File: src/rtl/fpga2_receiver.sv
`default_nettype none
// ============================================================================
// Module  : fpga2_receiver
// Purpose : FPGA1->FPGA2 link receiver; captures a fixed burst, acks or
//           nacks it, then streams the buffered frame downstream.
// Rev     : 1.0
// ============================================================================
module fpga2_receiver #(
   parameter int WORDS         = 10,
   parameter int CAPTURE_DELAY = 3,
   parameter int TIMEOUT       = 64,
   parameter int NACK_CYCLES   = 2
) (
   input  logic        clk,
   input  logic        rst,
   input  logic        req_in,
   input  logic [31:0] data_in,
   input  logic        send_done_in,
   output logic        rdy_out,
   output logic        ack_out,
   output logic [31:0] m_data,
   output logic        m_valid,
   input  logic        m_ready,
   output logic        frame_done,
   output logic        frame_err
);

   localparam int PW = $clog2(WORDS + 1);
   localparam int DW = $clog2(CAPTURE_DELAY + 1);
   localparam int TW = $clog2(TIMEOUT + 1);
   localparam int NW = $clog2(NACK_CYCLES + 1);

   typedef enum logic [2:0] {
      S_IDLE      = 3'd0,
      S_READY     = 3'd1,
      S_CAPTURE   = 3'd2,
      S_WAIT_DONE = 3'd3,
      S_ACK       = 3'd4,
      S_NACK      = 3'd5,
      S_DRAIN     = 3'd6
   } state_t;

   state_t          state_q, state_d;
   logic            rdy_q, rdy_d;
   logic            ack_q, ack_d;
   logic            m_valid_q, m_valid_d;
   logic [31:0]     m_data_q, m_data_d;
   logic            frame_done_q, frame_done_d;
   logic            frame_err_q, frame_err_d;
   logic [PW-1:0]   wr_ptr_q, wr_ptr_d;
   logic [PW-1:0]   rd_ptr_q, rd_ptr_d;
   logic [DW-1:0]   dly_q, dly_d;
   logic [TW-1:0]   tmo_q, tmo_d;
   logic [NW-1:0]   ncnt_q, ncnt_d;
   logic [PW-1:0]   rd_next;
   logic            buf_we;
   logic [31:0]     frame_buf_q [WORDS];

   assign rd_next = rd_ptr_q + PW'(1);

   always_comb begin
      state_d      = state_q;
      rdy_d        = rdy_q;
      ack_d        = ack_q;
      m_valid_d    = m_valid_q;
      m_data_d     = m_data_q;
      frame_done_d = 1'b0;
      frame_err_d  = 1'b0;
      wr_ptr_d     = wr_ptr_q;
      rd_ptr_d     = rd_ptr_q;
      dly_d        = dly_q;
      tmo_d        = tmo_q;
      ncnt_d       = ncnt_q;
      buf_we       = 1'b0;

      case (state_q)
         S_IDLE: begin
            rdy_d = 1'b0;
            ack_d = 1'b0;
            if (req_in) begin
               rdy_d    = 1'b1;
               dly_d    = '0;
               wr_ptr_d = '0;
               state_d  = (CAPTURE_DELAY == 1) ? S_CAPTURE : S_READY;
            end
         end

         S_READY: begin
            if (!req_in) begin
               state_d     = S_IDLE;
               rdy_d       = 1'b0;
               frame_err_d = 1'b1;
            end else if (send_done_in) begin
               state_d     = S_NACK;
               rdy_d       = 1'b0;
               ncnt_d      = '0;
               frame_err_d = 1'b1;
            end else if (dly_q == DW'(CAPTURE_DELAY - 2)) begin
               state_d = S_CAPTURE;
            end else begin
               dly_d = dly_q + DW'(1);
            end
         end

         // A marker on the edge of the last word still counts as a short frame.
         S_CAPTURE: begin
            if (!req_in) begin
               state_d     = S_IDLE;
               rdy_d       = 1'b0;
               frame_err_d = 1'b1;
            end else if (send_done_in) begin
               state_d     = S_NACK;
               rdy_d       = 1'b0;
               ncnt_d      = '0;
               frame_err_d = 1'b1;
            end else begin
               buf_we = 1'b1;
               if (wr_ptr_q == PW'(WORDS - 1)) begin
                  state_d = S_WAIT_DONE;
                  tmo_d   = '0;
               end else begin
                  wr_ptr_d = wr_ptr_q + PW'(1);
               end
            end
         end

         S_WAIT_DONE: begin
            if (!req_in) begin
               state_d     = S_IDLE;
               rdy_d       = 1'b0;
               frame_err_d = 1'b1;
            end else if (send_done_in) begin
               state_d = S_ACK;
               ack_d   = 1'b1;
            end else if (tmo_q == TW'(TIMEOUT - 1)) begin
               state_d     = S_NACK;
               rdy_d       = 1'b0;
               ncnt_d      = '0;
               frame_err_d = 1'b1;
            end else begin
               tmo_d = tmo_q + TW'(1);
            end
         end

         S_ACK: begin
            if (!req_in) begin
               state_d   = S_DRAIN;
               ack_d     = 1'b0;
               rdy_d     = 1'b0;
               rd_ptr_d  = '0;
               m_valid_d = 1'b1;
               m_data_d  = frame_buf_q[0];
            end
         end

         // IDLE needs one edge to re-raise rdy, so NACK itself lasts one cycle less.
         S_NACK: begin
            if (ncnt_q == NW'(NACK_CYCLES - 2)) begin
               state_d = S_IDLE;
            end else begin
               ncnt_d = ncnt_q + NW'(1);
            end
         end

         S_DRAIN: begin
            if (m_ready) begin
               if (rd_ptr_q == PW'(WORDS - 1)) begin
                  m_valid_d    = 1'b0;
                  frame_done_d = 1'b1;
                  state_d      = S_IDLE;
               end else begin
                  rd_ptr_d = rd_next;
                  m_data_d = frame_buf_q[rd_next];
               end
            end
         end

         default: state_d = S_IDLE;
      endcase
   end

   always_ff @(posedge clk) begin
      if (rst) begin
         state_q      <= S_IDLE;
         rdy_q        <= 1'b0;
         ack_q        <= 1'b0;
         m_valid_q    <= 1'b0;
         m_data_q     <= '0;
         frame_done_q <= 1'b0;
         frame_err_q  <= 1'b0;
         wr_ptr_q     <= '0;
         rd_ptr_q     <= '0;
         dly_q        <= '0;
         tmo_q        <= '0;
         ncnt_q       <= '0;
      end else begin
         state_q      <= state_d;
         rdy_q        <= rdy_d;
         ack_q        <= ack_d;
         m_valid_q    <= m_valid_d;
         m_data_q     <= m_data_d;
         frame_done_q <= frame_done_d;
         frame_err_q  <= frame_err_d;
         wr_ptr_q     <= wr_ptr_d;
         rd_ptr_q     <= rd_ptr_d;
         dly_q        <= dly_d;
         tmo_q        <= tmo_d;
         ncnt_q       <= ncnt_d;
      end
   end

   always_ff @(posedge clk) begin
      if (buf_we) begin
         frame_buf_q[wr_ptr_q] <= data_in;
      end
   end

   assign rdy_out    = rdy_q;
   assign ack_out    = ack_q;
   assign m_data     = m_data_q;
   assign m_valid    = m_valid_q;
   assign frame_done = frame_done_q;
   assign frame_err  = frame_err_q;

endmodule
`default_nettype wire

File: config.mk
export PLATFORM = asap7
export DESIGN_NAME = fpga2_receiver
export DESIGN_NICKNAME = d
export VERILOG_FILES = /design/src/rtl/fpga2_receiver.sv
export SDC_FILE = /design/constraint.sdc
export NUM_CORES = 1
export LEC_CHECK = 0
export ABC_AREA = 1
export BUFFER_PORTS_ARGS = -buffer_cell BUFx4_ASAP7_75t_R
export CAP_MARGIN = 20
export CORE_UTILIZATION = 50
export CORNER = TC
export DETAILED_ROUTE_END_ITERATION = 10
export PLACE_DENSITY = 0.69
export SLEW_MARGIN = 10
export SYNTH_ARGS = -nofsm -noshare
export SYNTH_HDL_FRONTEND = slang
export SYNTH_SLANG_ARGS = --single-unit
File: constraint.sdc
# times in ps, capacitances in fF
create_clock -name clk -period 430 [get_ports clk]
set_clock_uncertainty 5 [all_clocks]
set_input_delay 64.5 -clock clk [delete_from_list [all_inputs] [get_ports clk]]
set_output_delay 64.5 -clock clk [all_outputs]
set_load 10 [all_outputs]
File: asap7_excerpts/config.mk
# Excerpt of asap7/config.mk
# A value set with ?= is a default, which the design's own settings replace.
export DONT_USE_CELLS          = *x1p*_ASAP7* *xp*_ASAP7*
export DONT_USE_CELLS          += SDF* ICG*
export IO_PLACER_H             ?= M4
export IO_PLACER_V             ?= M5
export PLACE_DENSITY ?= 0.60
export MIN_ROUTING_LAYER       ?= M2
export MIN_CLK_ROUTING_LAYER   ?= M4
export MAX_ROUTING_LAYER       ?= M7
File: asap7_excerpts/tech.lef
# Excerpt of asap7/lef/asap7_tech_1x_201209.lef
LAYER M2
  TYPE ROUTING ;
  DIRECTION HORIZONTAL ;
  WIDTH 0.018 ;
  PITCH 0.045 0.036 ;
END M2
LAYER M3
  TYPE ROUTING ;
  DIRECTION VERTICAL ;
  PITCH 0.036 ;
  WIDTH 0.018 ;
END M3
LAYER M4
  TYPE ROUTING ;
  DIRECTION HORIZONTAL ;
  PITCH 0.048 ;
  WIDTH 0.024 ;
END M4
LAYER M5
  TYPE ROUTING ;
  DIRECTION VERTICAL ;
  PITCH 0.048 ;
  WIDTH 0.024 ;
END M5
LAYER M6
  TYPE ROUTING ;
  DIRECTION HORIZONTAL ;
  PITCH 0.064 ;
  WIDTH 0.032 ;
END M6
LAYER M7
  TYPE ROUTING ;
  DIRECTION VERTICAL ;
  PITCH 0.064 ;
  WIDTH 0.032 ;
  TYPE ROUTING ;
  DIRECTION VERTICAL ;
END M7
# Excerpt of asap7/lef/asap7sc7p5t_28_R_1x_220121a.lef
SITE asap7sc7p5t
  CLASS CORE ;
  SIZE 0.054 BY 0.270 ;
END asap7sc7p5t
File: asap7_excerpts/setRC.tcl
# Excerpt of asap7/setRC.tcl
# Resistance in kohm and capacitance in fF, per um of wire. Final timing uses extracted values instead.
set_layer_rc -layer M2 -resistance 4.62311E-02 -capacitance 1.84542E-01
set_layer_rc -layer M3 -resistance 3.63251E-02 -capacitance 1.53955E-01
set_layer_rc -layer M4 -resistance 2.03083E-02 -capacitance 1.89434E-01
set_layer_rc -layer M5 -resistance 1.93005E-02 -capacitance 1.71593E-01
set_layer_rc -layer M6 -resistance 1.18619E-02 -capacitance 1.76146E-01
set_layer_rc -layer M7 -resistance 1.25311E-02 -capacitance 1.47030E-01
set_wire_rc -signal -resistance 3.23151E-02 -capacitance 1.73323E-01
set_wire_rc -clock -resistance 5.13971E-02 -capacitance 1.44549E-01
File: asap7_excerpts/cells.lib
/* Excerpt of the cell library that the flow read, with its values unchanged. Cells: for some kinds
   of gate, the type with the most total area after synthesis of the first run. It also covers part
   of the worst setup path after layout of the first run. Delay tables are given for some arcs of
   that path, cut to the rows and columns near its slews and loads. The other tables are samples,
   cut to their first index points. All files have the units and conditions of the first. Other
   cells, attributes and tables are omitted. */
/* asap7/lib/NLDM/asap7sc7p5t_AO_RVT_TT_nldm_211120.lib.gz */
library (asap7sc7p5t_AO_RVT_TT_nldm_211120) {
  delay_model : table_lookup;
  capacitive_load_unit (1,ff);
  leakage_power_unit : "1pW";
  time_unit : "1ps";
  voltage_unit : "1V";
  nom_temperature : 25;
  nom_voltage : 0.7;
  operating_conditions (PVT_0P7V_25C) {
    process : 1;
    temperature : 25;
    voltage : 0.7;
  }
  lu_table_template (delay_template_7x7_x1) {
    variable_1 : input_net_transition;
    variable_2 : total_output_net_capacitance;
  }
  cell (AO21x1_ASAP7_75t_R) {
    area : 0.08748;
    leakage_power () {
      value : 121.333;
    }
    pin (Y) {
      direction : output;
      function : "(A1 * A2) + (B)";
      max_capacitance : 46.08;
    }
    pin (A1) {
      direction : input;
      capacitance : 0.556025;
    }
    pin (A2) {
      direction : input;
      capacitance : 0.57002;
    }
    pin (B) {
      direction : input;
      capacitance : 0.570737;
    }
  }
  cell (AOI21x1_ASAP7_75t_R) {
    area : 0.11664;
    pin (Y) {
      direction : output;
      function : "(!A1 * !B) + (!A2 * !B)";
      max_capacitance : 23.04;
      timing () {
        related_pin : "A1";
        timing_sense : negative_unate;
        timing_type : combinational;
        cell_rise (delay_template_7x7_x1) {
          index_1 ("20, 40, 80");
          index_2 ("0.36, 0.72");
          values ( \
            "11.3523, 13.1862", \
            "14.0244, 16.2676", \
            "17.652, 20.5983" \
          );
        }
      }
    }
    pin (A1) {
      direction : input;
      capacitance : 1.11252;
    }
    pin (A2) {
      direction : input;
      capacitance : 0.963289;
    }
    pin (B) {
      direction : input;
      capacitance : 1.13437;
    }
  }
}
/* asap7/lib/NLDM/asap7sc7p5t_INVBUF_RVT_TT_nldm_220122.lib.gz */
library (asap7sc7p5t_INVBUF_RVT_TT_nldm_211120) {
  lu_table_template (delay_template_7x7_x1) {
    variable_1 : input_net_transition;
    variable_2 : total_output_net_capacitance;
  }
  cell (INVx4_ASAP7_75t_R) {
    area : 0.08748;
    pin (Y) {
      direction : output;
      function : "!A";
      max_capacitance : 184.32;
      timing () {
        related_pin : "A";
        timing_sense : negative_unate;
        timing_type : combinational;
        cell_fall (delay_template_7x7_x1) {
          index_1 ("80, 160, 320");
          index_2 ("23.04, 46.08, 92.16");
          values ( \
            "46.9008, 68.0923, 105.41", \
            "62.9161, 92.1205, 134.655", \
            "84.6504, 124.323, 182.389" \
          );
        }
      }
    }
    pin (A) {
      direction : input;
      capacitance : 2.33645;
    }
  }
}
/* asap7/lib/NLDM/asap7sc7p5t_SEQ_RVT_TT_nldm_220123.lib */
library (asap7sc7p5t_SEQ_RVT_TT_nldm_220123) {
  lu_table_template (delay_template_7x7) {
    variable_1 : input_net_transition;
    variable_2 : total_output_net_capacitance;
  }
  power_lut_template (passive_power_template_7x1) {
    variable_1 : input_transition_time;
  }
  cell (DFFHQNx1_ASAP7_75t_R) {
    area : 0.2916;
    leakage_power () {
      value : 229.737;
    }
    pin (QN) {
      direction : output;
      function : "IQN";
      max_capacitance : 46.08;
      timing () {
        related_pin : "CLK";
        timing_sense : non_unate;
        timing_type : rising_edge;
        cell_rise (delay_template_7x7) {
          index_1 ("10, 20");
          index_2 ("2.88, 5.76, 11.52");
          values ( \
            "61.4278, 74.7336, 98.3684", \
            "64.6866, 77.9935, 101.628" \
          );
        }
      }
    }
    pin (CLK) {
      direction : input;
      capacitance : 0.474736;
      internal_power () {
        when : "(!D * !QN)";
        fall_power (passive_power_template_7x1) {
          index_1 ("5, 10");
          values ( \
            "0.573837, 0.570405" \
          );
        }
      }
    }
    pin (D) {
      direction : input;
      capacitance : 0.558822;
    }
    ff (IQN,IQNN) {
      clocked_on : "CLK";
      next_state : "!D";
    }
  }
}
/* asap7/lib/NLDM/asap7sc7p5t_SIMPLE_RVT_TT_nldm_211120.lib.gz */
library (asap7sc7p5t_SIMPLE_RVT_TT_nldm_211120) {
  lu_table_template (delay_template_7x7_x1) {
    variable_1 : input_net_transition;
    variable_2 : total_output_net_capacitance;
  }
  cell (NAND2x1_ASAP7_75t_R) {
    area : 0.08748;
    leakage_power () {
      value : 91.2355;
    }
    pin (Y) {
      direction : output;
      function : "(!A) + (!B)";
      max_capacitance : 46.08;
      timing () {
        related_pin : "B";
        timing_sense : negative_unate;
        timing_type : combinational;
        cell_rise (delay_template_7x7_x1) {
          index_1 ("20, 40, 80, 160");
          index_2 ("0.72, 1.44, 2.88");
          values ( \
            "13.3084, 16.7799, 22.6515", \
            "17.7759, 22.5123, 29.8862", \
            "24.1527, 30.6965, 40.686", \
            "33.4962, 42.2914, 56.0224" \
          );
        }
      }
    }
    pin (A) {
      direction : input;
      capacitance : 0.990183;
    }
    pin (B) {
      direction : input;
      capacitance : 0.990331;
    }
  }
  cell (NAND3x1_ASAP7_75t_R) {
    area : 0.16038;
    pin (Y) {
      direction : output;
      function : "(!A) + (!B) + (!C)";
      max_capacitance : 46.08;
      timing () {
        related_pin : "A";
        timing_sense : negative_unate;
        timing_type : combinational;
        cell_fall (delay_template_7x7_x1) {
          index_1 ("40, 80");
          index_2 ("0.72, 1.44, 2.88");
          values ( \
            "13.0771, 16.8545, 22.8364", \
            "15.7842, 20.8201, 29.0211" \
          );
        }
      }
    }
    pin (A) {
      direction : input;
      capacitance : 1.29358;
    }
    pin (B) {
      direction : input;
      capacitance : 1.26033;
    }
    pin (C) {
      direction : input;
      capacitance : 1.208;
    }
  }
  cell (NOR2x1_ASAP7_75t_R) {
    area : 0.08748;
    leakage_power () {
      value : 82.0628;
    }
    pin (Y) {
      direction : output;
      function : "(!A * !B)";
      max_capacitance : 46.08;
      timing () {
        related_pin : "B";
        timing_sense : negative_unate;
        timing_type : combinational;
        cell_fall (delay_template_7x7_x1) {
          index_1 ("40, 80");
          index_2 ("2.88, 5.76");
          values ( \
            "26.2043, 36.3938", \
            "35.1044, 48.7026" \
          );
        }
      }
    }
    pin (A) {
      direction : input;
      capacitance : 1.00136;
    }
    pin (B) {
      direction : input;
      capacitance : 1.01718;
    }
  }
  cell (NOR2x2_ASAP7_75t_R) {
    area : 0.1458;
    pin (Y) {
      direction : output;
      function : "(!A * !B)";
      max_capacitance : 92.16;
      timing () {
        related_pin : "B";
        timing_sense : negative_unate;
        timing_type : combinational;
        cell_rise (delay_template_7x7_x1) {
          index_1 ("10, 20, 40");
          index_2 ("5.76, 11.52, 23.04");
          values ( \
            "18.6496, 29.9308, 52.5435", \
            "21.7877, 33.1574, 55.6265", \
            "27.949, 39.6375, 62.1807" \
          );
        }
      }
    }
    pin (A) {
      direction : input;
      capacitance : 1.93079;
    }
    pin (B) {
      direction : input;
      capacitance : 2.05083;
    }
  }
}
-- Word level (Yosys, flattened, before mapping)
Memory sizes are Yosys's and may differ from the RTL's.
Index checks and enable logic that the tools add are counted.
- $add $sub $neg: 5
- equal/unequal tests: 37
- multiplexer cells: 74
- bitwise operators: 2
- reduce and logical (&&, ||, !) cells: 20
- operators with widths (cell ; count):
    32-bit two-way mux ; 3
    32-bit one-hot mux with 2 select lines ; 1
    3-bit two-way mux ; 14
    7-bit two-way mux ; 6
    2-bit inequality test (second input constant) ; 19
    4-bit two-way mux ; 7
    1-bit two-way mux ; 23
    3-bit one-hot mux with 7 select lines ; 1
    2-bit two-way mux ; 10
    4-bit one-hot mux with 2 select lines ; 2
    5-bit AND reduction ; 3
    7-bit one-hot mux with 2 select lines ; 1
    7-bit AND reduction ; 2
    4-bit inequality test (second input constant) ; 3
    4-bit AND reduction ; 3
    3-bit == test (second input constant) ; 3
    4-bit by 1-bit adder with 4-bit output (second input constant) ; 2
    4-bit == test (second input constant) ; 2
    8-bit AND reduction ; 1
    2-bit nonzero test ; 4
    7-bit by 1-bit adder with 7-bit output (second input constant) ; 1
    7-bit by 6-bit == test with 1-bit output (second input constant) ; 1
    3-bit by 2-bit == test with 1-bit output (second input constant) ; 2
    3-bit inequality test (second input constant) ; 2
    17 further kinds ; 22
- register bits after elaboration: 59
- RAM bits: 320
- output and inout port bits: 37
- word-level logic and storage cells: 151
- memories kept: 1
- memory list (memory ; depth ; width ; rd ports ; clocked after memory_dff ; wr ports ; RTL line ; source):
    frame_buf_q ; 10 ; 32 ; 2 ; 0 ; 1 ; 57 ; logic [31:0] frame_buf_q [WORDS];

-- Logic depth before layout (Yosys ltp)
Gate-level depths: netlist of the first run.
- depth in word-level cells: 5
- depth in mapped cells: 11
- gate-level depth less buffers: 9

-- Least setup slack after synthesis of the first run
No wires, ideal clock.
- path type: register to register
- start point: register state_q[2]
- end point: memory frame_buf_q[2][19]
- setup time: 17.0 ps
- data arrival time: 289.4 ps
- path slack: 118.6 ps
- stages on the path, launching flop included: 11
- buffers on the path: 2
- period minus slack after synthesis: 311.4 ps
- cells stage by stage: DFFHQNx1 BUFx12f INVx11 NOR2x2 NAND2x2 NOR2x2 NAND2x2 NOR2x2 BUFx12f NOR2x1 AO21x2
- cells in the longest elaborated chain, start to end: 4
- RTL lines (what ; RTL line ; source):
    from (decl) ; 43 ; state_t state_q, state_d;
    from (signal assigned) ; 197 ; state_q <= state_d;
    3-bit by 2-bit == test with 1-bit output ; 76 ; case (state_q)
    1-bit two-way mux ; 76 ;
    1-bit two-way mux ; 213 ; if (buf_we) begin
    1-bit two-way mux (not written as such) ; 214 ; frame_buf_q[wr_ptr_q] <= data_in;
    to (decl) ; 57 ;
Every way passes these cells.

-- Worst setup path in the final report of the first run
- start point: register rd_ptr_q[1]
- end point: register m_data_q[28] (netlist: m_data[28])
- cells in the longest elaborated chain, start to end: 5
- elaborated cells on any way between the ends: 8
- classes of those cells: add/sub (1); eq/ne (2); mux (3); reduce/logical (1); memory (1)
- RTL lines (what ; RTL line ; source):
    from (decl) ; 51 ; logic [PW-1:0] rd_ptr_q, rd_ptr_d;
    from (signal assigned) ; 205 ; rd_ptr_q <= rd_ptr_d;
    4-bit by 1-bit adder with 4-bit output ; 59 ; assign rd_next = rd_ptr_q + PW'(1);
    memory read 10 x 32 bit ; n/a ;
    32-bit two-way mux ; 167 ; if (rd_ptr_q == PW'(WORDS - 1)) begin
    32-bit two-way mux ; 166 ; if (m_ready) begin
    32-bit one-hot mux with 2 select lines ; 76 ;
    to (signal assigned) ; 201 ; m_data_q <= m_data_d;
    to (decl) ; 47 ; logic [31:0] m_data_q, m_data_d;
Several ways; a longest one is shown, not always the timed one. The select of a mux whose other input is x is not followed.
A chain may end at the register's enable or synchronous reset.

-- Use of the excerpt's cells after synthesis of the first run
- instances and area (cell ; count ; area (µm²)):
    DFFHQNx1 ; 379 ; 110.516
    NOR2x1 ; 235 ; 20.558
    AO21x1 ; 228 ; 19.945
    NAND2x1 ; 187 ; 16.359
    NAND3x1 ; 99 ; 15.878
    AOI21x1 ; 55 ; 6.415
    NOR2x2 ; 8 ; 1.166
    types not in the excerpt (27) ; 1040 ; 95.134
    all cells ; 2231 ; 285.972

-- Slew, load and delay along the final worst setup path of the first run
Loads are pin plus wire capacitance. Wire resistance can move a delay away from a plain table lookup.
- path type: register to register
- launch clock arrival: 93.3 ps
- arcs (cell ; timing arc ; edge in and out ; input wire delay (ps) ; input slew (ps) ; fanout ; load capacitance (fF) ; cell delay (ps) ; arrival at the output (ps)):
    DFFHQNx1 ; CLK->QN ; rise->rise ; 0.0 ; 16.4 ; 6 ; 5.14 ; 73.8 ; 167.0
    NOR2x1 ; B->Y ; rise->fall ; 0.3 ; 57.6 ; 4 ; 4.68 ; 37.2 ; 204.5
    NAND2x1 ; B->Y ; fall->rise ; 0.4 ; 45.9 ; 2 ; 2.30 ; 28.3 ; 233.2
    INVx2 ; A->Y ; rise->fall ; 0.1 ; 32.4 ; 9 ; 8.55 ; 25.8 ; 259.1
    NOR2x2 ; B->Y ; fall->rise ; 1.5 ; 37.4 ; 14 ; 21.60 ; 56.4 ; 317.0
    INVx4 ; A->Y ; rise->fall ; 4.8 ; 106.5 ; 25 ; 42.16 ; 65.1 ; 386.9
    NAND3x1 ; C->Y ; fall->rise ; 15.3 ; 115.6 ; 1 ; 1.51 ; 49.1 ; 451.3
    NAND3x1 ; A->Y ; rise->fall ; 0.2 ; 47.6 ; 1 ; 1.18 ; 16.1 ; 467.6
    AOI21x1 ; A1->Y ; fall->rise ; 0.1 ; 21.6 ; 1 ; 0.67 ; 13.2 ; 480.9
- data arrival time: 481.0 ps
- required time: 503.5 ps
- path slack: 22.6 ps

==> results of run 1 <==
## tightest hold or removal path, delay by kind of cell
family / cells / cell delay (ps)
AND/OR/NAND/NOR: 1 / 19
buffers and inverters: 2 / 40
## metal layers
layer,GRT usage (%),up-vias
M7,0,-
M4,1.60,122
M3,23.2,1039
M6,0,0
M2,26.4,10585
M1,-,7369
M5,1.50,0
## power by group through the flow
stage | clock network, mW | logic, mW | registers (mW)
4_1_cts | 0.878 | 0.531 | 1.19
6_report | 0.873 | 0.531 | 1.19
2_1_floorplan | 0 | 0.455 | 1.22
3_3_place_gp | 0 | 0.521 | 1.23
3_5_place_dp | 0 | 0.525 | 1.23
5_1_grt | 0.905 | 0.554 | 1.19
## registers in the layout, indices dropped and copies added, names as in the netlist
signal       cells
wr_ptr_q         4
rd_ptr_q         4
frame_done       1
frame_err        1
state_q          3
tmo_q            7
m_valid          1
dly_q            2
ack_out          1
m_data          32
ncnt_q           2
frame_buf_q    320
rdy_out          1
## placed cells by master, fill, tap and decap left out, types with 11 or more instances in the layout
master	n
BUFx3	38
OR3x1	100
OAI22x1	28
OA21x2	11
DFFHQNx1	378
AOI22x1	119
NOR2x1	235
AO21x2	120
BUFx2	33
OAI21x1	108
AO21x1	228
BUFx4	73
INVx1	305
BUFx6f	20
NAND3x1	99
AOI21x1	55
AND2x2	42
BUFx16f	20
NAND2x1	187
AND3x1	12
## logic make-up (layout without fill, tap and decap cells)
logic type      after synthesis  after routing  synth area share (%)
simple gates                700            700                  24.4
compound gates              680            680                  26.4
buf+inv                     469            519                  10.4
flops                       379            379                  38.6
xor+xnor                      3              3                 0.168
## how the worst max path moves through the flow
stage                              endpoint                      from  cells after the start
6_report            m_data[28]$_SDFFE_PP0P_  rd_ptr_q[1]$_SDFFE_PP0P_                      8
5_1_grt             m_data[29]$_SDFFE_PP0P_  rd_ptr_q[1]$_SDFFE_PP0P_                      8
4_1_cts              m_data[2]$_SDFFE_PP0P_  rd_ptr_q[1]$_SDFFE_PP0P_                      8
3_5_place_dp        m_data[29]$_SDFFE_PP0P_  rd_ptr_q[1]$_SDFFE_PP0P_                      8
3_3_place_gp        m_data[30]$_SDFFE_PP0P_  rd_ptr_q[1]$_SDFFE_PP0P_                      8
2_1_floorplan  frame_buf_q[2][19]$_DFFE_PP_   state_q[2]$_SDFFE_PP0P_                     10
## cell type report
class | count | area share [%]
inverter | 315 | 4.67
sequential | 379 | 36.6
clock buffer | 34 | 3.23
tap | 176 | 1.70
multi-input combinational | 1383 | 48.2
clock inverter | 5 | 0.169
timing repair buffer | 165 | 5.40
## what timing repair did
| action | CTS | global route |
|---|---|---|
| gates resized for setup | 0 | 1 |
| endpoints found under the hold margin | 119 | 1 |
| setup endpoints to repair | 0 | 5 |
| hold buffers | 32 | 1 |
==> qor.yml, run 1 <==
port-buffer-count: 73
power_frac_comb_pct: 20.5
rsz0062_at_grt: "no"
multi_input_area_um2: 146
setup_viol: 0
rrSetupSlack_ps: 23
synth_seq_cells: 379
avgSynthCellArea_um2: 0.128
clk_latency_ps: 95
crit_chain: "NOR2x1 > NAND2x1 > INVx2 > NOR2x2 > INVx4 > NAND3x1 > NAND3x1 > AOI21x1"
grt_pass1_wl_um: 9430
hold_path.class: "input port to flop"
ys_top_cells_by_area: "DFFHQNx1, NOR2x1, AO21x1"
async_reset_ff_share_pct: 0
root_buffer: "BUFx8"
hold_viol: 0
crit_arrival_ps: 481
hold_start: "m_ready"
powerDensity_nw_per_um2: 8590
regArea_um2: 111
place_inst: 2385
ff2ff_path_depth: 8
clockBufferDepth: 3
clk_pin_slew_ps: 17
syn2layout_area_growth_pct: 5.64
rows: 88
reg2reg_to: "m_data[28]$_SDFFE_PP0P_"
drt_iter0_drc: 304
num_io_pins: 74
ys_top_cells_by_count: "DFFHQNx1, INVx1, NOR2x1"
grt_max_degree: 97
synth_area_leader_cell: "DFFHQNx1"
ys_warn_count: 1
wl_m2_um: 2390
leakagePower_nw: 303
placed_area_um2: 289
outcome: "finished clean"
crit_fanout: 25
grt.overflow.total: 0
num_antenna_cells: 0
worst_pin_slew_ps: 156
routedWlPerCell_um: 2.51
yosysSeqAreaShare_pct: 38.6
switching_share_pct: 29.6
netlist_area_um2: 286
final.setup.worst_slack_ps: 22.6
globalRouteTotalUtil_pct: 10.9
synth.most_common_cell: "DFFHQNx1"
crit_family: "simple AND/OR/NAND/NOR gates"
setup_tns_ps: 0
core-area_um2: 567
drive_above_1_share_pct: 18.3
dp_slack_ps: 19.1
die-area_um2: 672
fmax_ghz: 2.45
fp.dieH_um: 25.9
dpl.hpwl_um: 4000
drc: 0
seq_power_share_pct: 45.9
yosys.cell_types.count: 34
drv_cap: 0
timing.final.crit_share_pct: 94.7
cp_slowest_cell: "DFFHQNx1"
final_util_pct: 53.3
rr_startpoint: "rd_ptr_q[1]$_SDFFE_PP0P_"
yosysTopAreaCellShare_pct: 38.6
crit_buf_inv: 2
slew_headroom_pct: 51.3
crit_path_start_kind: "flop"
p_clk_share_pct: 33.6
routabilityCongestion: 0.552
cp_data_required_time_ps: 504
cp-end-kind: "flop"
fill_cells: 2879
num-nets-final: 2303
cts_buffers: 22
cts_setup_buffers: 0
ir_drop_mv: 3.52
p_switching_mw: 0.768
postSynthNetCount: 2268
total_power_mw: 2.59
drtPass1Iterations: 4
via_count: 19115
wl_m4_um: 575
drt.antenna.violating_nets: 0
synthFlopType: "DFFHQNx1"
start_util_pct: 50.4
fin_area_um2: 302
route.top_layer_used: "M5"
hold_slack_ps: 11.0
dr_wl_m3_um: 3080
cts.sinks: 379
worstHoldPathCells: 3
cpMostUsedCell: "NAND3x1"
cts_htree_levels: 1
synthCells: 2231
finalWirelength_um: 6180
slew_violations: 0
die_x_um: 25.9
final-instance-count-excl-fill: 2457
grt_pass1_vias: 17319
period_needed_ps: 407
power.internal_mw: 1.83
critPathMaxStageDelay_ps: 74
cts_tree: "done"
viasPerCell: 7.78
worstSetupPathType: "flop to flop"
hold_end: "frame_done$_SDFF_PP0_"
Power figures use the tool's default switching activity.
==> run 2: changes to the inputs <==
==> constraint.sdc (replaced) <==
# times in ps, capacitances in fF
create_clock -name clk -period 430 [get_ports clk]
set_clock_uncertainty 5 [all_clocks]
set_input_delay 86 -clock clk [delete_from_list [all_inputs] [get_ports clk]]
set_output_delay 86 -clock clk [all_outputs]
set_load 10 [all_outputs]
==> run 2 against run 1 <==
Clock-buffer cell count up 1. Flip-flop and latch count unchanged. Die area unchanged. Sequential power about the same. First-iteration DRC count down 12%. Worst setup slack better by 5.6 ps. Clock power down 3.7%. Global-route usage down 0.12 points. Critical path depth unchanged. Wire length down 0.83%. Non-clock buffer count down 36. Largest cell class unchanged.
==> qor.yml, run 2 (synthesis results as in run 1) <==
power_frac_comb_pct: 20.6  # was 20.5%
fp.dieH_um: 25.9  # unchanged
rr_startpoint: "rd_ptr_q[0]$_SDFFE_PP0P_"  # was rd_ptr_q[1]$_SDFFE_PP0P_
p_clk_share_pct: 32.9  # was 33.6%
clk_pin_slew_ps: 17  # about the same
final.setup.worst_slack_ps: 28.2  # was 22.6 ps
final-instance-count-excl-fill: 2422  # was 2457
postCtsHoldBufs: 0  # was 32
drtPass1Iterations: 4  # unchanged
finalWirelength_um: 6130  # was 6180 um
largest-register: "frame_buf_q"  # unchanged
routabilityCongestion: 0.561  # was 0.552
crit_arrival_ps: 473  # was 481 ps
worstSetupPathType: "flop to flop"  # unchanged
multi_input_area_um2: 146  # unchanged
cp_data_required_time_ps: 501  # was 504 ps
final_common_cell: "DFFHQNx1"  # unchanged
drt.antenna.violating_nets: 0  # unchanged
cts_tree: "done"  # unchanged
grt_pass1_vias: 16952  # was 17319
timing.final.crit_share_pct: 93.5  # was 94.7%
cts_buffers: 22  # unchanged
worst_pin_slew_ps: 161  # was 156 ps
slew_headroom_pct: 49.8  # was 51.3%
hold_viol: 0  # unchanged
port-buffer-count: 73  # unchanged
num_antenna_cells: 0  # unchanged
p_switching_mw: 0.761  # was 0.768 mW
final_cell_mix: "DFFHQNx1, INVx1, NOR2x1"  # unchanged
critPathLaunch: "rd_ptr_q[0]$_SDFFE_PP0P_"  # was rd_ptr_q[1]$_SDFFE_PP0P_
drt_iter0_drc: 269  # was 304
drc: 0  # unchanged
cts_setup_buffers: 0  # unchanged
routedWlPerCell_um: 2.53  # was 2.51 um
cts_resized: 0  # unchanged
place_inst: 2382  # was 2385
slew_violations: 0  # unchanged
cp-end-kind: "flop"  # unchanged
root_buffer: "BUFx8"  # unchanged
seq_power_share_pct: 46.5  # was 45.9%
start_util_pct: 50.4  # unchanged
cts_htree_levels: 1  # unchanged
dp_slack_ps: 34.5  # was 19.1 ps
drv_cap: 0  # unchanged
grt_pass1_wl_um: 9340  # was 9430 um
drive_above_1_share_pct: 17.0  # was 18.3%
via_count: 18947  # was 19115
powerDensity_nw_per_um2: 8560  # was 8590 nW/um^2
die_x_um: 25.9  # unchanged
grt_max_degree: 97  # unchanged
fmax_ghz: 2.49  # was 2.45 GHz
setup_tns_ps: 0  # unchanged
regArea_um2: 111  # unchanged
grt.overflow.total: 0  # unchanged
setup_viol: 0  # unchanged
switching_share_pct: 29.8  # was 29.6%
crit_path_start_kind: "flop"  # unchanged
largest_reg_flops: 320  # unchanged
num_io_pins: 74  # unchanged
rsz0062_at_grt: "no"  # unchanged
clockBufferDepth: 3  # unchanged
ir_drop_mv: 3.22  # was 3.52 mV
crit_fanout: 25  # unchanged
fill_cells: 2868  # was 2879
period_needed_ps: 402  # was 407 ps
num-nets-final: 2267  # was 2303
die-area_um2: 672  # unchanged
syn2layout_area_growth_pct: 4.52  # was 5.64%
total_power_mw: 2.56  # was 2.59 mW
cts.sinks: 379  # unchanged
outcome: "finished clean"  # unchanged
core-area_um2: 567  # unchanged
hold_path.class: "input port to flop"  # unchanged
leakagePower_nw: 299  # was 303 nW
hold_start: "m_ready"  # unchanged
globalRouteTotalUtil_pct: 10.8  # was 10.9%
rows: 88  # unchanged
final_util_pct: 52.7  # was 53.3%
viasPerCell: 7.82  # was 7.78
dpl.hpwl_um: 3860  # was 4000 um
clk_latency_ps: 96  # was 95 ps
power.internal_mw: 1.80  # was 1.83 mW
## run 2: cell type report
type                       count  area share, %
multi-input combinational   1383           48.8
sequential                   379           37.0
inverter                     315           4.72
timing repair buffer         129           4.54
clock buffer                  35           3.13
tap                          176           1.72
clock inverter                 5          0.156
## run 2: per-stage QoR
stage,area [um^2],hold slack (ps)
2_1_floorplan,286,54.8
3_5_place_dp,289,56.3
3_3_place_gp,289,56.0
4_1_cts,299,13.4
6_report,299,15.0
5_1_grt,299,13.1
## run 2: worst max-delay path: stages, from the launching register on
cell	delay, ps
DFFHQNx1	60
NOR2x1	31
NAND2x1	28
INVx2	26
NOR2x2	55
INVx3	84
NAND3x1	52
NAND3x1	16
AOI21x1	14
## run 2: path summary, 6_finish.rpt
| kind | end | slack (ps) | cells past startpoint |
|---|---|---|---|
| min reg2reg | dly_q[1]$_SDFFE_PP0P_ | 56 | 2 |
| min | frame_done$_SDFF_PP0_ | 15 | 2 |
| max | m_data[6]$_SDFFE_PP0P_ | 28 | 8 |
| max reg2reg | m_data[6]$_SDFFE_PP0P_ | 28 | 8 |
## run 2: layer usage
| metal | vias to the layer above | global-route usage (%) | wire [um] | share of wire (%) |
|---|---|---|---|---|
| M4 | 86 | 1.47 | 547 | 8.9 |
| M5 | 0 | 1.23 | 101 | 1.6 |
| M6 | 0 | 0 | 0 | 0 |
| M7 | - | 0 | 0 | 0 |
| M3 | 973 | 22.7 | 3050 | 50 |
| M1 | 7298 | - | - | - |
| M2 | 10590 | 26.8 | 2430 | 40 |
## run 2: power by group through the flow
stage	Clock (mW)	Combinational, mW	Sequential [mW]
after floorplan	0	0.455	1.22
after global placement	0	0.524	1.23
after detailed placement	0	0.527	1.23
after CTS	0.847	0.528	1.19
after global routing	0.874	0.550	1.19
final	0.841	0.528	1.19
==> run 3: changes to the inputs <==
- CORE_UTILIZATION: 50 -> 62
- PLACE_DENSITY: 0.69 -> 0.82
==> run 3 against run 2 <==
Core utilization grew 12 points. Final area shrank 0.63%. Register-to-register slack improved by 19 ps. Clock power is 11% lower. Non-clock buffer count grew 1. Critical endpoint is now frame_buf_q[6][13]$_DFFE_PP_. Largest power group unchanged.
==> qor.yml, run 3 (synthesis results as in run 1) <==
fp.dieH_um: 23.5  # was 25.9 um
worst_pin_slew_ps: 156  # was 161 ps
leakagePower_nw: 297  # was 299 nW
setup_viol: 0  # unchanged
regArea_um2: 111  # unchanged
wl_m4_um: 661  # was 547 um
final-instance-count-excl-fill: 2402  # was 2422
seq_power_share_pct: 48.3  # was 46.5%
routabilityCongestion: 0.578  # was 0.561
largest_reg_flops: 320  # unchanged
num_io_pins: 74  # unchanged
grt.overflow.total: 0  # unchanged
timing.final.crit_share_pct: 89.1  # was 93.5%
drv_cap: 0  # unchanged
cts_resized: 0  # unchanged
num-nets-final: 2267  # unchanged
cp-end-kind: "flop"  # unchanged
clk_latency_ps: 92  # was 96 ps
slew_violations: 0  # unchanged
die-area_um2: 551  # was 672 um^2
drc: 0  # unchanged
cts_tree: "done"  # unchanged
powerDensity_nw_per_um2: 8290  # was 8560 nW/um^2
finalWirelength_um: 5760  # was 6130 um
core-area_um2: 457  # was 567 um^2
cp_data_required_time_ps: 499  # was 501 ps
wl_m2_um: 2120  # was 2430 um
crit_path_start_kind: "flop"  # unchanged
crit_arrival_ps: 452  # was 473 ps
grt_pass1_vias: 17206  # was 16952
cts_buffers: 21  # was 22
die_x_um: 23.5  # was 25.9 um
crit_chain: "NOR2x2 > NAND2x2 > NOR2x2 > NAND2x2 > NOR2x2 > BUFx6f > NOR2x1 > AO21x2"  # was NOR2x1 > NAND2x1 > INVx2 > NOR2x2 > INVx3 > NAND3x1 > NAND3x1 > AOI21x1
fmax_ghz: 2.61  # was 2.49 GHz
p_switching_mw: 0.738  # was 0.761 mW
slew_headroom_pct: 51.4  # was 49.8%
start_util_pct: 62.5  # was 50.4%
rrSetupSlack_ps: 47  # was 28 ps
multi_input_area_um2: 146  # unchanged
hold_viol: 0  # unchanged
grt_pass1_wl_um: 8980  # was 9340 um
period_needed_ps: 383  # was 402 ps
hold_path.class: "input port to flop"  # unchanged
rows: 79  # was 88
dpl.hpwl_um: 3750  # was 3860 um
grt_max_degree: 97  # unchanged
crit_family: "simple AND/OR/NAND/NOR gates"  # unchanged
drt_iter0_drc: 346  # was 269
cts.sinks: 379  # unchanged
crit_buf_inv: 1  # was 2
root_buffer: "BUFx8"  # unchanged
rsz0062_at_grt: "no"  # unchanged
switching_share_pct: 29.9  # was 29.8%
place_inst: 2365  # was 2382
outcome: "finished clean"  # unchanged
fill_cells: 2340  # was 2868
drive_above_1_share_pct: 16.9  # was 17.0%
syn2layout_area_growth_pct: 3.86  # was 4.52%
port-buffer-count: 73  # unchanged
cts_setup_buffers: 0  # unchanged
globalRouteTotalUtil_pct: 12.3  # was 10.8%
via_count: 18996  # was 18947
setup_tns_ps: 0  # unchanged
p_clk_share_pct: 30.3  # was 32.9%
largest-register: "frame_buf_q"  # unchanged
worstSetupPathType: "flop to flop"  # unchanged
crit_fanout: 28  # was 25
power.internal_mw: 1.73  # was 1.80 mW
drt.antenna.violating_nets: 0  # unchanged
cpMostUsedCell: "NOR2x2"  # was NAND3x1
clockBufferDepth: 3  # unchanged
drtPass1Iterations: 4  # unchanged
postCtsHoldBufs: 0  # unchanged
routedWlPerCell_um: 2.40  # was 2.53 um
viasPerCell: 7.91  # was 7.82
cts_htree_levels: 1  # unchanged
final_common_cell: "DFFHQNx1"  # unchanged
clk_pin_slew_ps: 18  # was 17 ps
num_antenna_cells: 0  # unchanged
ir_drop_mv: 6.44  # was 3.22 mV
power_frac_comb_pct: 21.4  # was 20.6%
critPathMaxStageDelay_ps: 86  # was 84 ps
cp_slowest_cell: "DFFHQNx1"  # was INVx3
dr_wl_m3_um: 2870  # was 3050 um
final_cell_mix: "DFFHQNx1, INVx1, NOR2x1"  # unchanged
[run 3: per-layer routing]
| layer | GRT usage (%) | up-vias | part of all wire [%] |
|---|---|---|---|
| M4 | 2.01 | 91 | 11 |
| M5 | 1.56 | 0 | 1.9 |
| M2 | 30.1 | 10454 | 37 |
| M3 | 26.1 | 1155 | 50 |
| M1 | - | 7296 | - |
| M7 | 0 | - | 0 |
| M6 | 0 | 0 | 0 |
[run 3: area by class of cell]
class	instances	share of cell area [%]
clock buffer	35	2.74
multi-input combinational	1383	49.1
timing repair buffer	130	4.62
clock inverter	2	0.0491
tap	158	1.55
inverter	315	4.75
sequential	379	37.2
[run 3: worst paths after layout]
kind | start | end | cells past startpoint
worst max register to register | state_q[1]$_SDFFE_PP0P_ | frame_buf_q[6][13]$_DFFE_PP_ | 8
worst min-delay path | m_ready | frame_done$_SDFF_PP0_ | 2
worst max-delay path | state_q[1]$_SDFFE_PP0P_ | frame_buf_q[6][13]$_DFFE_PP_ | 8
worst min register to register | frame_buf_q[8][16]$_DFFE_PP_ | frame_buf_q[8][16]$_DFFE_PP_ | 2
[run 3: worst register-to-register path, stage by stage, from the launching register on]
cell      delay (ps)
DFFHQNx1          86
NOR2x2            36
NAND2x2           34
NOR2x2            31
NAND2x2           25
NOR2x2            35
BUFx6f            39
NOR2x1            52
AO21x2            21
[run 3: through the flow]
step / area (um^2) / worst slack, ps / hold slack [ps] / total power [mW] / utilization (%)
2_1_floorplan: 286 / 103 / 54.8 / 1.67 / -
3_3_place_gp: 289 / 59.4 / 56.0 / 1.74 / 63.1
3_5_place_dp: 289 / 55.7 / 56.7 / 1.75 / 63.1
4_1_cts: 297 / 55.6 / 15.3 / 2.46 / 65.0
5_1_grt: 297 / 38.5 / 13.2 / 2.51 / 65.0
6_report: 297 / 47.1 / 18.2 / 2.46 / 65.0
[run 3: power by group through the flow]
stage / Sequential (mW) / Clock (mW) / Combinational [mW]
after floorplan: 1.22 / 0 / 0.455
after global placement: 1.22 / 0 / 0.520
after detailed placement: 1.22 / 0 / 0.525
after CTS: 1.19 / 0.746 / 0.527
after global routing: 1.19 / 0.773 / 0.549
final: 1.19 / 0.747 / 0.527
